<file path="src/rtl/vec_int_ctrl.sv">
// Vectored interrupt controller: NCH prioritised, maskable, optionally nestable sources.
// Latency: boundary -> int_req 1 cycle; int_ack -> vec_vld 1 cycle; pulse -> pending 3 cycles.
// Backpressure: a selected request is held on int_req until int_ack; later edges just stay pending.
//
// Ports:
//   t3          clock, all state updates on its falling edge
//   clr         asynchronous active-low reset
//   pulse       raw request lines, asynchronous to t3 (must stay high >= 2 t3 periods)
//   mask_wr     load mask register from mask_in (1 = channel masked)
//   ei / di     enable / disable strobes from the decoded instruction
//   boundary    last beat of the current instruction
//   int_ack     controller has entered the interrupt-entry sequence
//   iret        IRET executing
//   int_req     request to run the entry sequence
//   vec         vector of the selected channel, qualified by the vec_vld strobe
//   en_int      global interrupt enable
//   pending     latched requests
//   in_service  in-service register
//   nest_lvl    popcount of in_service
module vec_int_ctrl #(
   parameter int               NCH        = 4,
   parameter int               VEC_W      = 8,
   parameter logic [VEC_W-1:0] VEC_BASE   = 8'hE0,
   parameter int               VEC_STRIDE = 4,
   parameter bit               NEST       = 1'b1
) (
   input  logic                       t3,
   input  logic                       clr,
   input  logic [NCH-1:0]             pulse,
   input  logic                       mask_wr,
   input  logic [NCH-1:0]             mask_in,
   input  logic                       ei,
   input  logic                       di,
   input  logic                       boundary,
   input  logic                       int_ack,
   input  logic                       iret,
   output logic                       int_req,
   output logic [VEC_W-1:0]           vec,
   output logic                       vec_vld,
   output logic                       en_int,
   output logic [NCH-1:0]             pending,
   output logic [NCH-1:0]             in_service,
   output logic [$clog2(NCH+1)-1:0]   nest_lvl
);

   localparam int SEL_W = (NCH > 1) ? $clog2(NCH) : 1;
   localparam int LVL_W = $clog2(NCH + 1);

   typedef enum logic [1:0] {
      IDLE  = 2'd0,
      REQ   = 2'd1,
      ENTRY = 2'd2
   } state_t;

   state_t             state;
   logic [SEL_W-1:0]   sel;
   logic [NCH-1:0]     mask;

   // Two-flop synchroniser plus one history flop for edge detection.
   logic [NCH-1:0]     sync1;
   logic [NCH-1:0]     sync2;
   logic [NCH-1:0]     sync3;
   logic [NCH-1:0]     rise;

   logic [NCH-1:0]     higher;
   logic [NCH-1:0]     elig;
   logic [SEL_W-1:0]   pick;
   logic [NCH-1:0]     sel_oh;
   logic [NCH-1:0]     iret_clr;
   logic [NCH-1:0]     entry_set;
   logic [NCH-1:0]     pending_nxt;
   logic [NCH-1:0]     in_service_nxt;
   logic               entry_go;
   logic               take;
   logic [VEC_W-1:0]   vec_calc;

   function automatic logic [LVL_W-1:0] popcnt(input logic [NCH-1:0] v);
      logic [LVL_W-1:0] c;
      c = '0;
      for (int i = 0; i < NCH; i++) begin
         c = c + LVL_W'(v[i]);
      end
      return c;
   endfunction

   assign rise = sync2 & ~sync3;

   // The ENTRY side effects (pending clear, in_service set, en_int clear)
   // are applied on the same edge that raises vec_vld, so they are visible
   // together with the vector.
   assign entry_go = (state == REQ) && int_ack;

   // Channels strictly higher in priority than the highest in-service one.
   // Index 0 is the highest priority, so bit i stays eligible only while no
   // in_service bit at index <= i is set.
   always_comb begin
      logic blk;
      blk    = 1'b0;
      higher = '0;
      for (int i = 0; i < NCH; i++) begin
         blk       = blk | in_service[i];
         higher[i] = ~blk;
      end
      if (!NEST) begin
         higher = (in_service == '0) ? '1 : '0;
      end
   end

   // The registered mask is used, so a mask_wr in the decision cycle does
   // not influence that decision.
   assign elig = pending & ~mask & higher;
   assign take = (state == IDLE) && en_int && (|elig) && boundary;

   // Lowest set index of elig wins.
   always_comb begin
      logic found;
      found = 1'b0;
      pick  = '0;
      for (int i = 0; i < NCH; i++) begin
         if (elig[i] && !found) begin
            pick  = SEL_W'(i);
            found = 1'b1;
         end
      end
   end

   // One-hot of the highest-priority in-service bit, taken from the
   // pre-update register so a same-cycle ENTRY set is never cleared.
   always_comb begin
      logic found;
      found    = 1'b0;
      iret_clr = '0;
      for (int i = 0; i < NCH; i++) begin
         iret_clr[i] = in_service[i] & ~found;
         found       = found | in_service[i];
      end
   end

   always_comb begin
      sel_oh = '0;
      for (int i = 0; i < NCH; i++) begin
         sel_oh[i] = (sel == SEL_W'(i));
      end
   end

   assign entry_set = entry_go ? sel_oh : '0;

   // A fresh edge on sel during entry re-sets the bit after the clear.
   assign pending_nxt    = (pending & ~entry_set) | rise;
   assign in_service_nxt = (in_service & ~(iret ? iret_clr : '0)) | entry_set;

   // Overflow beyond VEC_W bits is intentionally dropped.
   assign vec_calc = VEC_BASE + VEC_W'(VEC_STRIDE) * VEC_W'(sel);

   // Capture, mask, in-service and global-enable state.
   always_ff @(negedge t3 or negedge clr) begin
      if (!clr) begin
         sync1      <= '0;
         sync2      <= '0;
         sync3      <= '0;
         pending    <= '0;
         in_service <= '0;
         nest_lvl   <= '0;
         mask       <= '0;
         en_int     <= 1'b1;
      end else begin
         sync1      <= pulse;
         sync2      <= sync1;
         sync3      <= sync2;
         pending    <= pending_nxt;
         in_service <= in_service_nxt;
         nest_lvl   <= popcnt(in_service_nxt);
         if (mask_wr) begin
            mask <= mask_in;
         end
         if (entry_go) begin
            en_int <= 1'b0;
         end else if (di) begin
            en_int <= 1'b0;
         end else if (ei || iret) begin
            en_int <= 1'b1;
         end
      end
   end

   // Request handshake FSM. sel is frozen from IDLE->REQ until the entry
   // completes; nothing in REQ except int_ack moves the machine.
   always_ff @(negedge t3 or negedge clr) begin
      if (!clr) begin
         state   <= IDLE;
         sel     <= '0;
         int_req <= 1'b0;
         vec_vld <= 1'b0;
         vec     <= VEC_BASE;
      end else begin
         vec_vld <= 1'b0;
         case (state)
            IDLE: begin
               if (take) begin
                  state   <= REQ;
                  sel     <= pick;
                  int_req <= 1'b1;
               end
            end
            REQ: begin
               if (int_ack) begin
                  state   <= ENTRY;
                  int_req <= 1'b0;
                  vec_vld <= 1'b1;
                  vec     <= vec_calc;
               end
            end
            ENTRY: begin
               state <= IDLE;
            end
            default: begin
               state   <= IDLE;
               int_req <= 1'b0;
            end
         endcase
      end
   end

endmodule
</file>
<file path="config.mk">
export PLATFORM = ihp-sg13g2
export DESIGN_NAME = vec_int_ctrl
export DESIGN_NICKNAME = d
export VERILOG_FILES = /design/src/rtl/vec_int_ctrl.sv
export SDC_FILE = /design/constraint.sdc
export NUM_CORES = 1
export LEC_CHECK = 0
export BUFFER_PORTS_ARGS = -buffer_cell sg13g2_buf_2
export CAP_MARGIN = 20
export CELL_PAD_IN_SITES_DETAIL_PLACEMENT = 1
export CELL_PAD_IN_SITES_GLOBAL_PLACEMENT = 1
export CORE_MARGIN = 25
export CORE_UTILIZATION = 44
export DETAILED_ROUTE_END_ITERATION = 12
export GPL_ROUTABILITY_DRIVEN = 1
export PLACE_DENSITY = 0.88
export SLEW_MARGIN = 5
export SYNTH_ARGS = -nofsm -noshare
export SYNTH_HDL_FRONTEND = slang
export SYNTH_SLANG_ARGS = --single-unit
export TNS_END_PERCENT = 20
</file>
<file path="constraint.sdc">
create_clock -name t3 -period 2.45 [get_ports t3]
set_input_delay 0 -clock t3 [delete_from_list [all_inputs] [get_ports t3]]
set_output_delay 0 -clock t3 [all_outputs]
set_load 0.005 [all_outputs]
</file>
# [After elaboration in Yosys (flattened, before gate mapping)]
# Cells that the tools add are included.
[op_classes] n_addsub=4 n_eq_ne=7 mux=19 bitwise=22 reduce_logical=19
[ops] cell="$and A4 B4 Y4" count=5
[ops] cell="$not A4 Y4" count=4
[ops] cell="$mux W1" count=11
[ops] cell="$mux W2" count=4
[ops] cell="$mux W4" count=2
[ops] cell="$or A4 B4 Y4" count=2
[ops] cell="$add A6 B5 Y7 const A" count=1
[ops] cell="$logic_and A1 B1 Y1" count=7
[ops] cell="$eq A2 B2 Y1 const B" count=3
[ops] cell="$reduce_and A2 Y1" count=3
[ops] cell="$not A1 Y1" count=5
[ops] cell="$eq A2 B1 Y1 const B" count=2
[ops] cell="$logic_not A2 Y1" count=2
[ops] cell="$ne A2 B2 Y1 const B" count=2
[ops] cell="$pmux W2 S2" count=1
[ops] cell="$reduce_or A4 Y1" count=1
[ops] cell="$add A2 B1 Y3" count=1
[ops] cell="$add A3 B1 Y3" count=1
[ops] cell="$and A1 B1 Y1" count=3
[ops] cell="$logic_not A1 Y1" count=3
[ops] cell="$or A1 B1 Y1" count=3
[ops] cell="$pmux W1 S3" count=1
[ops] cell="$reduce_and A3 Y1" count=1
[ops] cell="$reduce_bool A3 Y1" count=1
[ops] cell="2 further kinds" count=2
[totals] register_bits=42 in_bits=16 out_inout_bits=22 word_cells=84

# [Longest topological paths before layout]
# Gate-level depths: netlist of the first run.
[logic_depth] word_depth=15 depth_mapped=6 ltp_nobuf=5

==> metrics.md, run 1 <==
| Metric | Value |
|---|---|
| Status | `complete, no violations` |
| Largest net degree at the start of global routing | `9` |
| Drt drc | `0` |
| Fillers | `370` |
| Top cell by count, worst path | `xnor2_1` |
| Detailed Place HPWL | `4120 um` |
| Total grt overflow | `0` |
| Final setup fails | `0` |
| CP Data Arrival Time | `940 ps` |
| Worst R2R Start | `state[1]$_DFFE_NN0P_` |
| CTS resizes | `0` |
| Least-Margin Pin Slew | `467 ps` |
| Min-Delay Path Class | `reg -> reg` |
| Vias per cell | `5.30` |
| Slowest Stage Delay on Critical Path | `220 ps` |
| Clk_skew | `17.2 ps` |
| WL final | `5370 um` |
| Number of buffers added on ports | `31` |
| Crit end category | `flip-flop` |
| First-pass GRT wire length | `8400 um` |
| Hold_sp | `sync1[0]$_DFF_NN0_` |
| Layout Cells excl Fill | `212` |
| Clock root buffer | `buf_4` |
| DIE AREA | `0.0161 mm2` |
| Sink Count | `36` |
| Post-Syn Instances | `129` |
| CP delay by family, top | `simple AND/OR/NAND/NOR gates` |
| Gpl congestion | `0.540` |
| CTS tree | `done` |
| Kind of launch point of the worst setup path | `primary input` |
| Flops & latches, synth | `36` |
| Drt wl/cell | `25.3 um` |
| Drt pass-1 iters | `4` |
| Distinct cells, synth | `25` |
| Starting Density | `47.4%` |
| P_leak | `134 nW` |
| Worst Hold End | `sync2[0]$_DFF_NN0_` |
| Setup tns final | `0 ps` |
| Well Taps | `0` |
| Multi-input logic area | `659 um2` |
| Top cell type by total area after synthesis | `dfrbpq_1` |
| Slew HR | `81.4%` |
| Worst path bufs/invs | `1` |
| Final nets | `226` |
| Final hold vios | `0` |
| Top cells by area, synth | `dfrbpq_1, inv_1, o21ai_1` |
| Initial antenna violation count | `0` |
| Seq/Total Area, Yosys | `67.9%` |
| Clock Pin Slew Worst Setup and Hold Paths | `30 ps` |
| CTS Buf Count | `9` |
| Vias in the first global route | `1227` |
| DP Worst Slack | `175 ps` |
| Synthesis Warnings | `1` |
| Syn-to-layout area delta | `24.9%` |
| Max Buffers Root-to-Sink | `2` |
| CP startpoint | `int_ack` |
| Max-cap violation count | `0` |
| Ant diodes | `0` |
| PnR worst setup slack | `377 ps` |
| Reg2reg path depth | `5` |
| Peak supply drop | `5080 uV` |
| RSZ-0062 raised after global routing | `no` |
| I/O pins | `38` |
| Synth Area per Inst | `20.1 um2` |
| Remaining antenna violation count | `0` |
| Reg area | `0.00176 mm2` |
| Max FO, Critical Path | `5` |
| Power Density | `483 mW/mm2` |
| Post-CTS Hold Buffers | `0` |
| H-tree depth | `3` |
| Critical path cell sequence | `buf_2 > nand3b_1 > nor2_1 > a22oi_1 > xnor2_1 > xnor2_1` |
| Post-CTS Setup Inserts | `0` |
| RR Endpoint | `nest_lvl[0]$_DFF_NN0_` |
| R2r setup slk | `1230 ps` |
| Fraction of layout cells with a size suffix above 1 | `19.8%` |
| GRT Total Usage | `4.95%` |
| Post-Syn Area | `0.00260 mm2` |
| Iter 0 DRT Violations | `89` |
| Total Power | `1.57 mW` |
| Max-fanout violation count | `0` |
| Die W | `127 um` |
| Critical path class | `in -> reg` |
| DIE HEIGHT | `127 um` |
| Vias | `1123` |
| Worst Hold Depth | `0` |
| CORE AREA | `0.00548 mm2` |
| Clock insertion delay at the later pin of the skew report | `220 ps` |
| Rows | `19` |
| Cell total after placement | `164` |
| Required time of the worst setup path | `1320 ps` |
| Post-synth top area share | `67.9%` |
| Critical path's slowest cell | `a22oi_1` |
| Final Max Slew Viols | `0` |
## placed cells by master, fill, tap and decap left out, types with 3 or more instances in the layout
cell,synthesis,layout
nand2_1,7,7
a21oi_1,4,4
xnor2_1,3,3
tielo,1,3
tiehi,1,3
nor3_1,5,5
a21o_1,4,4
nor2b_1,3,3
buf_4,1,9
inv_1,19,58
a22oi_1,5,5
o21ai_1,10,10
dfrbpq_1,36,36
nand2b_1,8,8
buf_1,6,6
buf_2,0,32
mux2_1,3,3
nor2_1,5,5
## registers in the layout, indices dropped and copies added (netlist names)
| name | count |
|---|---|
| state | 2 |
| sync3 | 4 |
| en_int | 1 |
| int_req | 1 |
| vec | 2 |
| sync2 | 4 |
| pending | 4 |
| sync1 | 4 |
| mask | 4 |
| nest_lvl | 3 |
| vec_vld | 1 |
| in_service | 4 |
| sel | 2 |
## metrics by stage
stage                     utilization, %  hold WS (ps)  area (um2)
after floorplan                        -           184        2630
after global placement              53.0           184        2900
after detailed placement            53.0           185        2900
after CTS                           59.2           194        3250
after global routing                59.2           195        3250
final                               59.2           191        3250
## kinds of logic (layout without fill, tap and decap cells)
group           count (synthesis)  count (layout)  share of synthesized area [%]
other cells                     2               6                          0.559
simple gates                   35              35                           12.1
compound gates                 24              24                           9.49
buf+inv                        26             105                           6.22
xor+xnor                        3               3                           1.68
flops                          36              36                           67.9
mux                             3               3                           2.10
## how the worst max path moves through the flow
| stage | to | slack [ps] | cells past startpoint |
|---|---|---|---|
| after floorplan | nest_lvl[1]$_DFF_NN0_ | 440 | 6 |
| after global placement | nest_lvl[1]$_DFF_NN0_ | 260 | 6 |
| after detailed placement | nest_lvl[1]$_DFF_NN0_ | 180 | 6 |
| after CTS | nest_lvl[0]$_DFF_NN0_ | 390 | 6 |
| after global routing | nest_lvl[1]$_DFF_NN0_ | 250 | 6 |
| final | nest_lvl[0]$_DFF_NN0_ | 380 | 6 |
## worst register-to-register path: stages, from the launching register on
cell and delay (ps):
dfrbpq_1 200, nand3b_1 230, nor2_1 190, a22oi_1 220
xnor2_1 150, xnor2_1 100
## area by class of cell
| type | instances | area share [%] |
|---|---|---|
| flip-flops and latches | 36 | 54.3 |
| multi-input cells | 65 | 20.3 |
| repair buffers | 38 | 10.3 |
| clock inverters | 40 | 6.71 |
| clock buffers | 9 | 4.02 |
| inverters | 18 | 3.02 |
| tie cells | 6 | 1.34 |
## cells in the mapped netlist
master / n
a21o_1: 4
a21oi_1: 4
a221oi_1: 1
a22oi_1: 5
and2_1: 1
buf_1: 6
buf_4: 1
dfrbpq_1: 36
inv_1: 19
mux2_1: 3
nand2_1: 7
nand2b_1: 8
nand3b_1: 1
nand4_1: 1
nor2_1: 5
nor2b_1: 3
nor3_1: 5
nor3_2: 1
nor4_1: 1
o21ai_1: 10
or2_1: 1
or3_1: 1
tiehi: 1
tielo: 1
xnor2_1: 3
## report_power, final
| part | total [mW] | switching [mW] | internal, mW |
|---|---|---|---|
| registers | 0.954 | 0.0448 | 0.909 |
| clock network | 0.400 | 0.214 | 0.185 |
| logic | 0.214 | 0.117 | 0.0969 |
## layer usage
layer | wire [um] | up-vias | global-route usage, %
Metal5 | 0 | - | 0
Metal4 | 74 | 0 | 0.348
Metal3 | 2300 | 16 | 7.77
Metal2 | 3000 | 503 | 12.2
Metal1 | - | 604 | -
No activity file was read; power rests on OpenSTA's default activity.
==> run 2, diff against run 1 <==
--- a/config.mk
+++ b/config.mk
@@ -10,10 +10,10 @@
 export CELL_PAD_IN_SITES_DETAIL_PLACEMENT = 1
 export CELL_PAD_IN_SITES_GLOBAL_PLACEMENT = 1
 export CORE_MARGIN = 25
-export CORE_UTILIZATION = 44
+export CORE_UTILIZATION = 42
 export DETAILED_ROUTE_END_ITERATION = 12
 export GPL_ROUTABILITY_DRIVEN = 1
-export PLACE_DENSITY = 0.88
+export PLACE_DENSITY = 0.85
 export SLEW_MARGIN = 5
 export SYNTH_ARGS = -nofsm -noshare
 export SYNTH_HDL_FRONTEND = slang
==> constraint.sdc (replaced) <==
create_clock -name t3 -period 2 [get_ports t3]
set_input_delay 0 -clock t3 [delete_from_list [all_inputs] [get_ports t3]]
set_output_delay 0 -clock t3 [all_outputs]
set_load 0.005 [all_outputs]
==> metrics.md, run 2 (synthesized netlist as in run 1, its figures left out) <==
| Metric | Value |
|---|---|
| Kind of launch point of the worst setup path | `primary input (unchanged)` |
| Drt drc | `0 (unchanged)` |
| Cell area after placement | `0.00292 mm2 (was 0.00290 mm2)` |
| Die W | `129 um (was 127 um)` |
| Min-Delay Path Class | `reg -> reg (unchanged)` |
| Post-CTS Setup Inserts | `0 (unchanged)` |
| RSZ-0062 raised after global routing | `no (unchanged)` |
| Least-Margin Pin Slew | `276 ps (was 467 ps)` |
| Max-cap violation count | `0 (unchanged)` |
| Max Buffers Root-to-Sink | `2 (unchanged)` |
| Share of power burned in registers | `60.4% (was 60.9%)` |
| Largest net degree at the start of global routing | `9 (unchanged)` |
| CP startpoint | `int_ack (unchanged)` |
| Starting Density | `44.2% (was 47.4%)` |
| H-tree depth | `3 (unchanged)` |
| Fraction of layout cells with a size suffix above 1 | `19.1% (was 19.8%)` |
| Vias in the first global route | `1301 (was 1227)` |
| Layout Cells excl Fill | `215 (was 212)` |
| Fillers | `396 (was 370)` |
| Drt wl/cell | `26.0 um (was 25.3 um)` |
| WL final | `5590 um (was 5370 um)` |
| RR Endpoint | `nest_lvl[1]$_DFF_NN0_ (was nest_lvl[0]$_DFF_NN0_)` |
| Final nets | `229 (was 226)` |
| Crit end category | `flip-flop (unchanged)` |
| Sink Count | `36 (unchanged)` |
| Clk_skew | `15.0 ps (was 17.2 ps)` |
| Well Taps | `0 (unchanged)` |
| Switch share | `24.5% (was 24.0%)` |
| Status | `complete, no violations (unchanged)` |
| DIE HEIGHT | `129 um (was 127 um)` |
| Multi-input logic area | `659 um2 (unchanged)` |
| CP Data Arrival Time | `870 ps (was 940 ps)` |
| Logic gate share of total power | `14.0% (was 13.6%)` |
| Total Power | `1.94 mW (was 1.57 mW)` |
| CORE AREA | `0.00588 mm2 (was 0.00548 mm2)` |
| Max-fanout violation count | `0 (unchanged)` |
| Commonest non-fill, non-tap cell in the layout | `inv_1 (unchanged)` |
| Metal4 routed WL | `203 um (was 74 um)` |
| Ant diodes | `0 (unchanged)` |
| Clock root buffer | `buf_4 (unchanged)` |
| Required time of the worst setup path | `1080 ps (was 1320 ps)` |
| Final hold vios | `0 (unchanged)` |
| Final instance area | `0.00327 mm2 (was 0.00325 mm2)` |
| Final setup fails | `0 (unchanged)` |
| Vias per cell | `5.39 (was 5.30)` |
| Final Max Slew Viols | `0 (unchanged)` |
| Total grt overflow | `0 (unchanged)` |
| Cell total after placement | `167 (was 164)` |
| Syn-to-layout area delta | `25.7% (was 24.9%)` |
| Metal2 Routed Length | `2960 um (was 3000 um)` |
| Final Core Density | `55.6% (was 59.2%)` |
| Iter 0 DRT Violations | `58 (was 89)` |
| Vias | `1159 (was 1123)` |
| CTS resizes | `0 (unchanged)` |
| GRT Total Usage | `5.14% (was 4.95%)` |
| CTS tree | `done (unchanged)` |
| Post-CTS Hold Buffers | `0 (unchanged)` |
| Detailed Place HPWL | `4130 um (was 4120 um)` |
| Remaining antenna violation count | `0 (unchanged)` |
| Slew HR | `89.0% (was 81.4%)` |
| Psw | `0.474 mW (was 0.376 mW)` |
| WL Metal3 | `2420 um (was 2300 um)` |
| Reg2reg path depth | `5 (unchanged)` |
| Setup tns final | `0 ps (unchanged)` |
| Clock Pin Slew Worst Setup and Hold Paths | `30 ps (about the same)` |
| Critical path class | `in -> reg (unchanged)` |
| R2r setup slk | `750 ps (was 1230 ps)` |
| First-pass GRT wire length | `8710 um (was 8400 um)` |
| Gpl congestion | `0.542 (was 0.540)` |
| I/O pins | `38 (unchanged)` |
| Clock network fraction of design power | `25.7% (was 25.5%)` |
| P_leak | `158 nW (was 134 nW)` |
| Max FO, Critical Path | `5 (unchanged)` |
| Initial antenna violation count | `0 (unchanged)` |
| Reg area | `0.00176 mm2 (unchanged)` |
| Power Density | `593 mW/mm2 (was 483 mW/mm2)` |
| Most frequent cells in the layout | `inv_1, dfrbpq_1, buf_2, o21ai_1, buf_1 (was inv_1, dfrbpq_1, buf_2, o21ai_1, buf_4)` |
| CP endpoint | `nest_lvl[1]$_DFF_NN0_ (was nest_lvl[0]$_DFF_NN0_)` |
| Clock insertion delay at the later pin of the skew report | `220 ps (about the same)` |
| CTS Buf Count | `9 (unchanged)` |
| Worst R2R Start | `in_service[0]$_DFF_NN0_ (was state[1]$_DFFE_NN0P_)` |
| Number of buffers added on ports | `31 (unchanged)` |
| Internal | `1.46 mW (was 1.19 mW)` |
| Drt pass-1 iters | `4 (unchanged)` |
| Rows | `20 (was 19)` |
| Worst Hold Depth | `0 (unchanged)` |
| DIE AREA | `0.0166 mm2 (was 0.0161 mm2)` |
| Peak supply drop | `3420 uV (was 5080 uV)` |
[run 2: layout make-up]
type | instances | area share, %
tie cells | 6 | 1.33
repair buffers | 41 | 10.8
flip-flops and latches | 36 | 54.0
inverters | 18 | 3.00
multi-input cells | 65 | 20.2
clock buffers | 9 | 4.00
clock inverters | 40 | 6.67
[run 2: per-layer routing]
layer	vias to the layer above	share of wire (%)	GRT usage (%)
Metal5	-	0.036	0
Metal4	2	3.6	0.288
Metal3	27	43	7.83
Metal2	522	53	13.1
Metal1	608	-	-
[run 2: how the worst min path moves through the flow]
stage / start / endpoint / slack, ps
after floorplan: sync1[0]$_DFF_NN0_ / sync2[0]$_DFF_NN0_ / 180
after global placement: sync1[2]$_DFF_NN0_ / sync2[2]$_DFF_NN0_ / 180
after detailed placement: sync1[1]$_DFF_NN0_ / sync2[1]$_DFF_NN0_ / 190
after CTS: sync1[3]$_DFF_NN0_ / sync2[3]$_DFF_NN0_ / 190
after global routing: sync1[2]$_DFF_NN0_ / sync2[2]$_DFF_NN0_ / 190
final: sync1[2]$_DFF_NN0_ / sync2[2]$_DFF_NN0_ / 190
[run 2: critical path: stages]
cell and delay (ps):
buf_2 70, nand3b_1 200, o21ai_1 220, o21ai_1 130
a21o_1 150, a221oi_1 110
[run 2: metrics by stage]
stage	hold slack [ps]	setup slack (ps)
CTS	192	213
global placement	184	87.1
detailed placement	186	0.568
global route	193	141
finish	191	203
floorplan	184	212
[run 2: power groups by stage]
stage	sequential, mW	combinational, mW	clock (mW)
floorplan	1.16	0.145	0.0788
global placement	1.17	0.250	0.0788
detailed placement	1.18	0.269	0.0788
CTS	1.17	0.274	0.501
global route	1.18	0.303	0.590
finish	1.17	0.270	0.497
==> run 3, diff against run 2 <==
--- a/config.mk
+++ b/config.mk
@@ -13,7 +13,7 @@
 export CORE_UTILIZATION = 42
 export DETAILED_ROUTE_END_ITERATION = 12
 export GPL_ROUTABILITY_DRIVEN = 1
-export PLACE_DENSITY = 0.85
+export PLACE_DENSITY_LB_ADDON = 0.1
 export SLEW_MARGIN = 5
 export SYNTH_ARGS = -nofsm -noshare
 export SYNTH_HDL_FRONTEND = slang
==> metrics.md, run 3 (synthesized netlist as in run 1, its figures left out) <==
| Metric | Value |
|---|---|
| Clk_skew | `13.3 ps (was 15.0 ps)` |
| Final setup fails | `0 (unchanged)` |
| Fin Hold WS | `193 ps (was 191 ps)` |
| Max-cap violation count | `0 (unchanged)` |
| Iter 0 DRT Violations | `75 (was 58)` |
| DIE AREA | `0.0166 mm2 (unchanged)` |
| Fraction of layout cells with a size suffix above 1 | `18.9% (was 19.1%)` |
| Final Max Slew Viols | `0 (unchanged)` |
| Kind of launch point of the worst setup path | `primary input (unchanged)` |
| Multi-input logic area | `659 um2 (unchanged)` |
| Cell total after placement | `169 (was 167)` |
| H-tree depth | `3 (unchanged)` |
| Peak supply drop | `5560 uV (was 3420 uV)` |
| Clock Pin Slew Worst Setup and Hold Paths | `30 ps (about the same)` |
| Max-fanout violation count | `0 (unchanged)` |
| Critical path class | `in -> reg (unchanged)` |
| Clock insertion delay at the later pin of the skew report | `230 ps (was 220 ps)` |
| RSZ-0062 raised after global routing | `no (unchanged)` |
| Worst R2R Start | `state[0]$_DFFE_NN0P_ (was in_service[0]$_DFF_NN0_)` |
| Logic gate share of total power | `13.5% (was 14.0%)` |
| Sink Count | `36 (unchanged)` |
| Internal | `1.46 mW (about the same)` |
| Share of power burned in registers | `60.3% (was 60.4%)` |
| CORE AREA | `0.00588 mm2 (unchanged)` |
| Final nets | `231 (was 229)` |
| Crit end category | `flip-flop (unchanged)` |
| Critical path's slowest cell | `o21ai_1 (unchanged)` |
| Vias per cell | `5.14 (was 5.39)` |
| Drt pass-1 iters | `4 (unchanged)` |
| Worst path bufs/invs | `1 (unchanged)` |
| RR Endpoint | `nest_lvl[1]$_DFF_NN0_ (unchanged)` |
| Max Buffers Root-to-Sink | `2 (unchanged)` |
| CTS resizes | `0 (unchanged)` |
| Worst Hold Depth | `0 (unchanged)` |
| Worst Hold End | `sync2[1]$_DFF_NN0_ (was sync2[2]$_DFF_NN0_)` |
| CP delay by family, top | `compound AO/OA/AOI/OAI gates (unchanged)` |
| CTS Buf Count | `9 (unchanged)` |
| Slew HR | `89.8% (was 89.0%)` |
| Drt drc | `0 (unchanged)` |
| Total Power | `1.93 mW (was 1.94 mW)` |
| Top cell by count, worst path | `o21ai_1 (unchanged)` |
| Fillers | `422 (was 396)` |
| Reg2reg path depth | `5 (unchanged)` |
| PnR worst setup slack | `136 ps (was 203 ps)` |
| CTS tree | `done (unchanged)` |
| Slowest Stage Delay on Critical Path | `250 ps (was 220 ps)` |
| Ant diodes | `0 (unchanged)` |
| Total grt overflow | `0 (unchanged)` |
| Largest net degree at the start of global routing | `9 (unchanged)` |
| Switch share | `24.3% (was 24.5%)` |
| Final hold vios | `0 (unchanged)` |
| P_leak | `153 nW (was 158 nW)` |
| CP Data Arrival Time | `940 ps (was 870 ps)` |
| Required time of the worst setup path | `1070 ps (was 1080 ps)` |
| Initial antenna violation count | `0 (unchanged)` |
| First-pass GRT wire length | `8280 um (was 8710 um)` |
| Clock network fraction of design power | `26.3% (was 25.7%)` |
| Gpl congestion | `0.488 (was 0.542)` |
| DP Worst Slack | `-6.68 ps (was 0.568 ps)` |
| Syn-to-layout area delta | `26.3% (was 25.7%)` |
| Starting Density | `44.2% (unchanged)` |
| Status | `complete, no violations (unchanged)` |
| Least-Margin Pin Slew | `255 ps (was 276 ps)` |
| Rows | `20 (unchanged)` |
| Clock root buffer | `buf_4 (unchanged)` |
| Psw | `0.470 mW (was 0.474 mW)` |
| Post-CTS Setup Inserts | `0 (unchanged)` |
| Vias | `1115 (was 1159)` |
| Critical path cell sequence | `buf_2 > nand3b_1 > o21ai_1 > o21ai_1 > a21o_1 > a221oi_1 (unchanged)` |
| Die W | `129 um (unchanged)` |
| GRT Total Usage | `4.90% (was 5.14%)` |
| Commonest non-fill, non-tap cell in the layout | `inv_1 (unchanged)` |
| Max FO, Critical Path | `5 (unchanged)` |
| Vias in the first global route | `1230 (was 1301)` |
| Well Taps | `0 (unchanged)` |
| DIE HEIGHT | `129 um (unchanged)` |
| Post-CTS Hold Buffers | `0 (unchanged)` |
| Power Density | `589 mW/mm2 (was 593 mW/mm2)` |
| R2r setup slk | `760 ps (was 750 ps)` |
| Hold_sp | `sync1[1]$_DFF_NN0_ (was sync1[2]$_DFF_NN0_)` |
| Reg area | `0.00176 mm2 (unchanged)` |
| Most frequent cells in the layout | `inv_1, dfrbpq_1, buf_2, buf_1, o21ai_1 (was inv_1, dfrbpq_1, buf_2, o21ai_1, buf_1)` |
| WL final | `5350 um (was 5590 um)` |
| CP startpoint | `int_ack (unchanged)` |
| Min-Delay Path Class | `reg -> reg (unchanged)` |
| Drt wl/cell | `24.6 um (was 26.0 um)` |
| Remaining antenna violation count | `0 (unchanged)` |
| I/O pins | `38 (unchanged)` |
| Layout Cells excl Fill | `217 (was 215)` |
| Number of buffers added on ports | `31 (unchanged)` |
| Detailed Place HPWL | `3890 um (was 4130 um)` |
run 3: layout make-up:
cell class / count / share of cell area [%]
Multi-Input combinational cell: 65 / 20.1
Timing Repair Buffer: 43 / 11.2
Tie cell: 6 / 1.33
Clock inverter: 40 / 6.64
Sequential cell: 36 / 53.8
Clock buffer: 9 / 3.98
Inverter: 18 / 2.99
run 3: worst max path at each step:
stage	end	slack, ps	cells after the start
global placement	nest_lvl[1]$_DFF_NN0_	70	6
finish	nest_lvl[1]$_DFF_NN0_	140	6
floorplan	nest_lvl[1]$_DFF_NN0_	210	6
CTS	nest_lvl[1]$_DFF_NN0_	180	6
global route	nest_lvl[1]$_DFF_NN0_	90	6
detailed placement	nest_lvl[1]$_DFF_NN0_	-7	6
run 3: per-stage QoR:
step	utilization, %	TNS, ps	cell area [um2]
after CTS	55.8	0	3280
after floorplan	-	0	2630
final	55.8	0	3280
after global placement	50.0	0	2940
after global routing	55.8	0	3280
after detailed placement	50.0	-6.68	2940
run 3: power groups by stage:
stage | sequential, mW | combinational [mW] | clock (mW)
2_1_floorplan | 1.16 | 0.145 | 0.0788
3_3_place_gp | 1.17 | 0.259 | 0.0788
3_5_place_dp | 1.17 | 0.263 | 0.0788
4_1_cts | 1.17 | 0.266 | 0.515
5_1_grt | 1.18 | 0.297 | 0.588
6_report | 1.16 | 0.260 | 0.508
run 3: per-layer routing:
metal	track usage, %	wire length [um]	up-vias	part of all wire, %
Metal5	0	0	-	0
Metal4	0	19	0	0.36
Metal3	7.04	2080	8	39
Metal2	13.3	3250	491	61
Metal1	-	-	616	-
run 3: worst register-to-register path, stage delays in order, from the launching register on:
cell      delay [ps]
dfrbpq_1         200
nand3b_1         220
o21ai_1          250
o21ai_1          140
a21o_1           150
a221oi_1         120
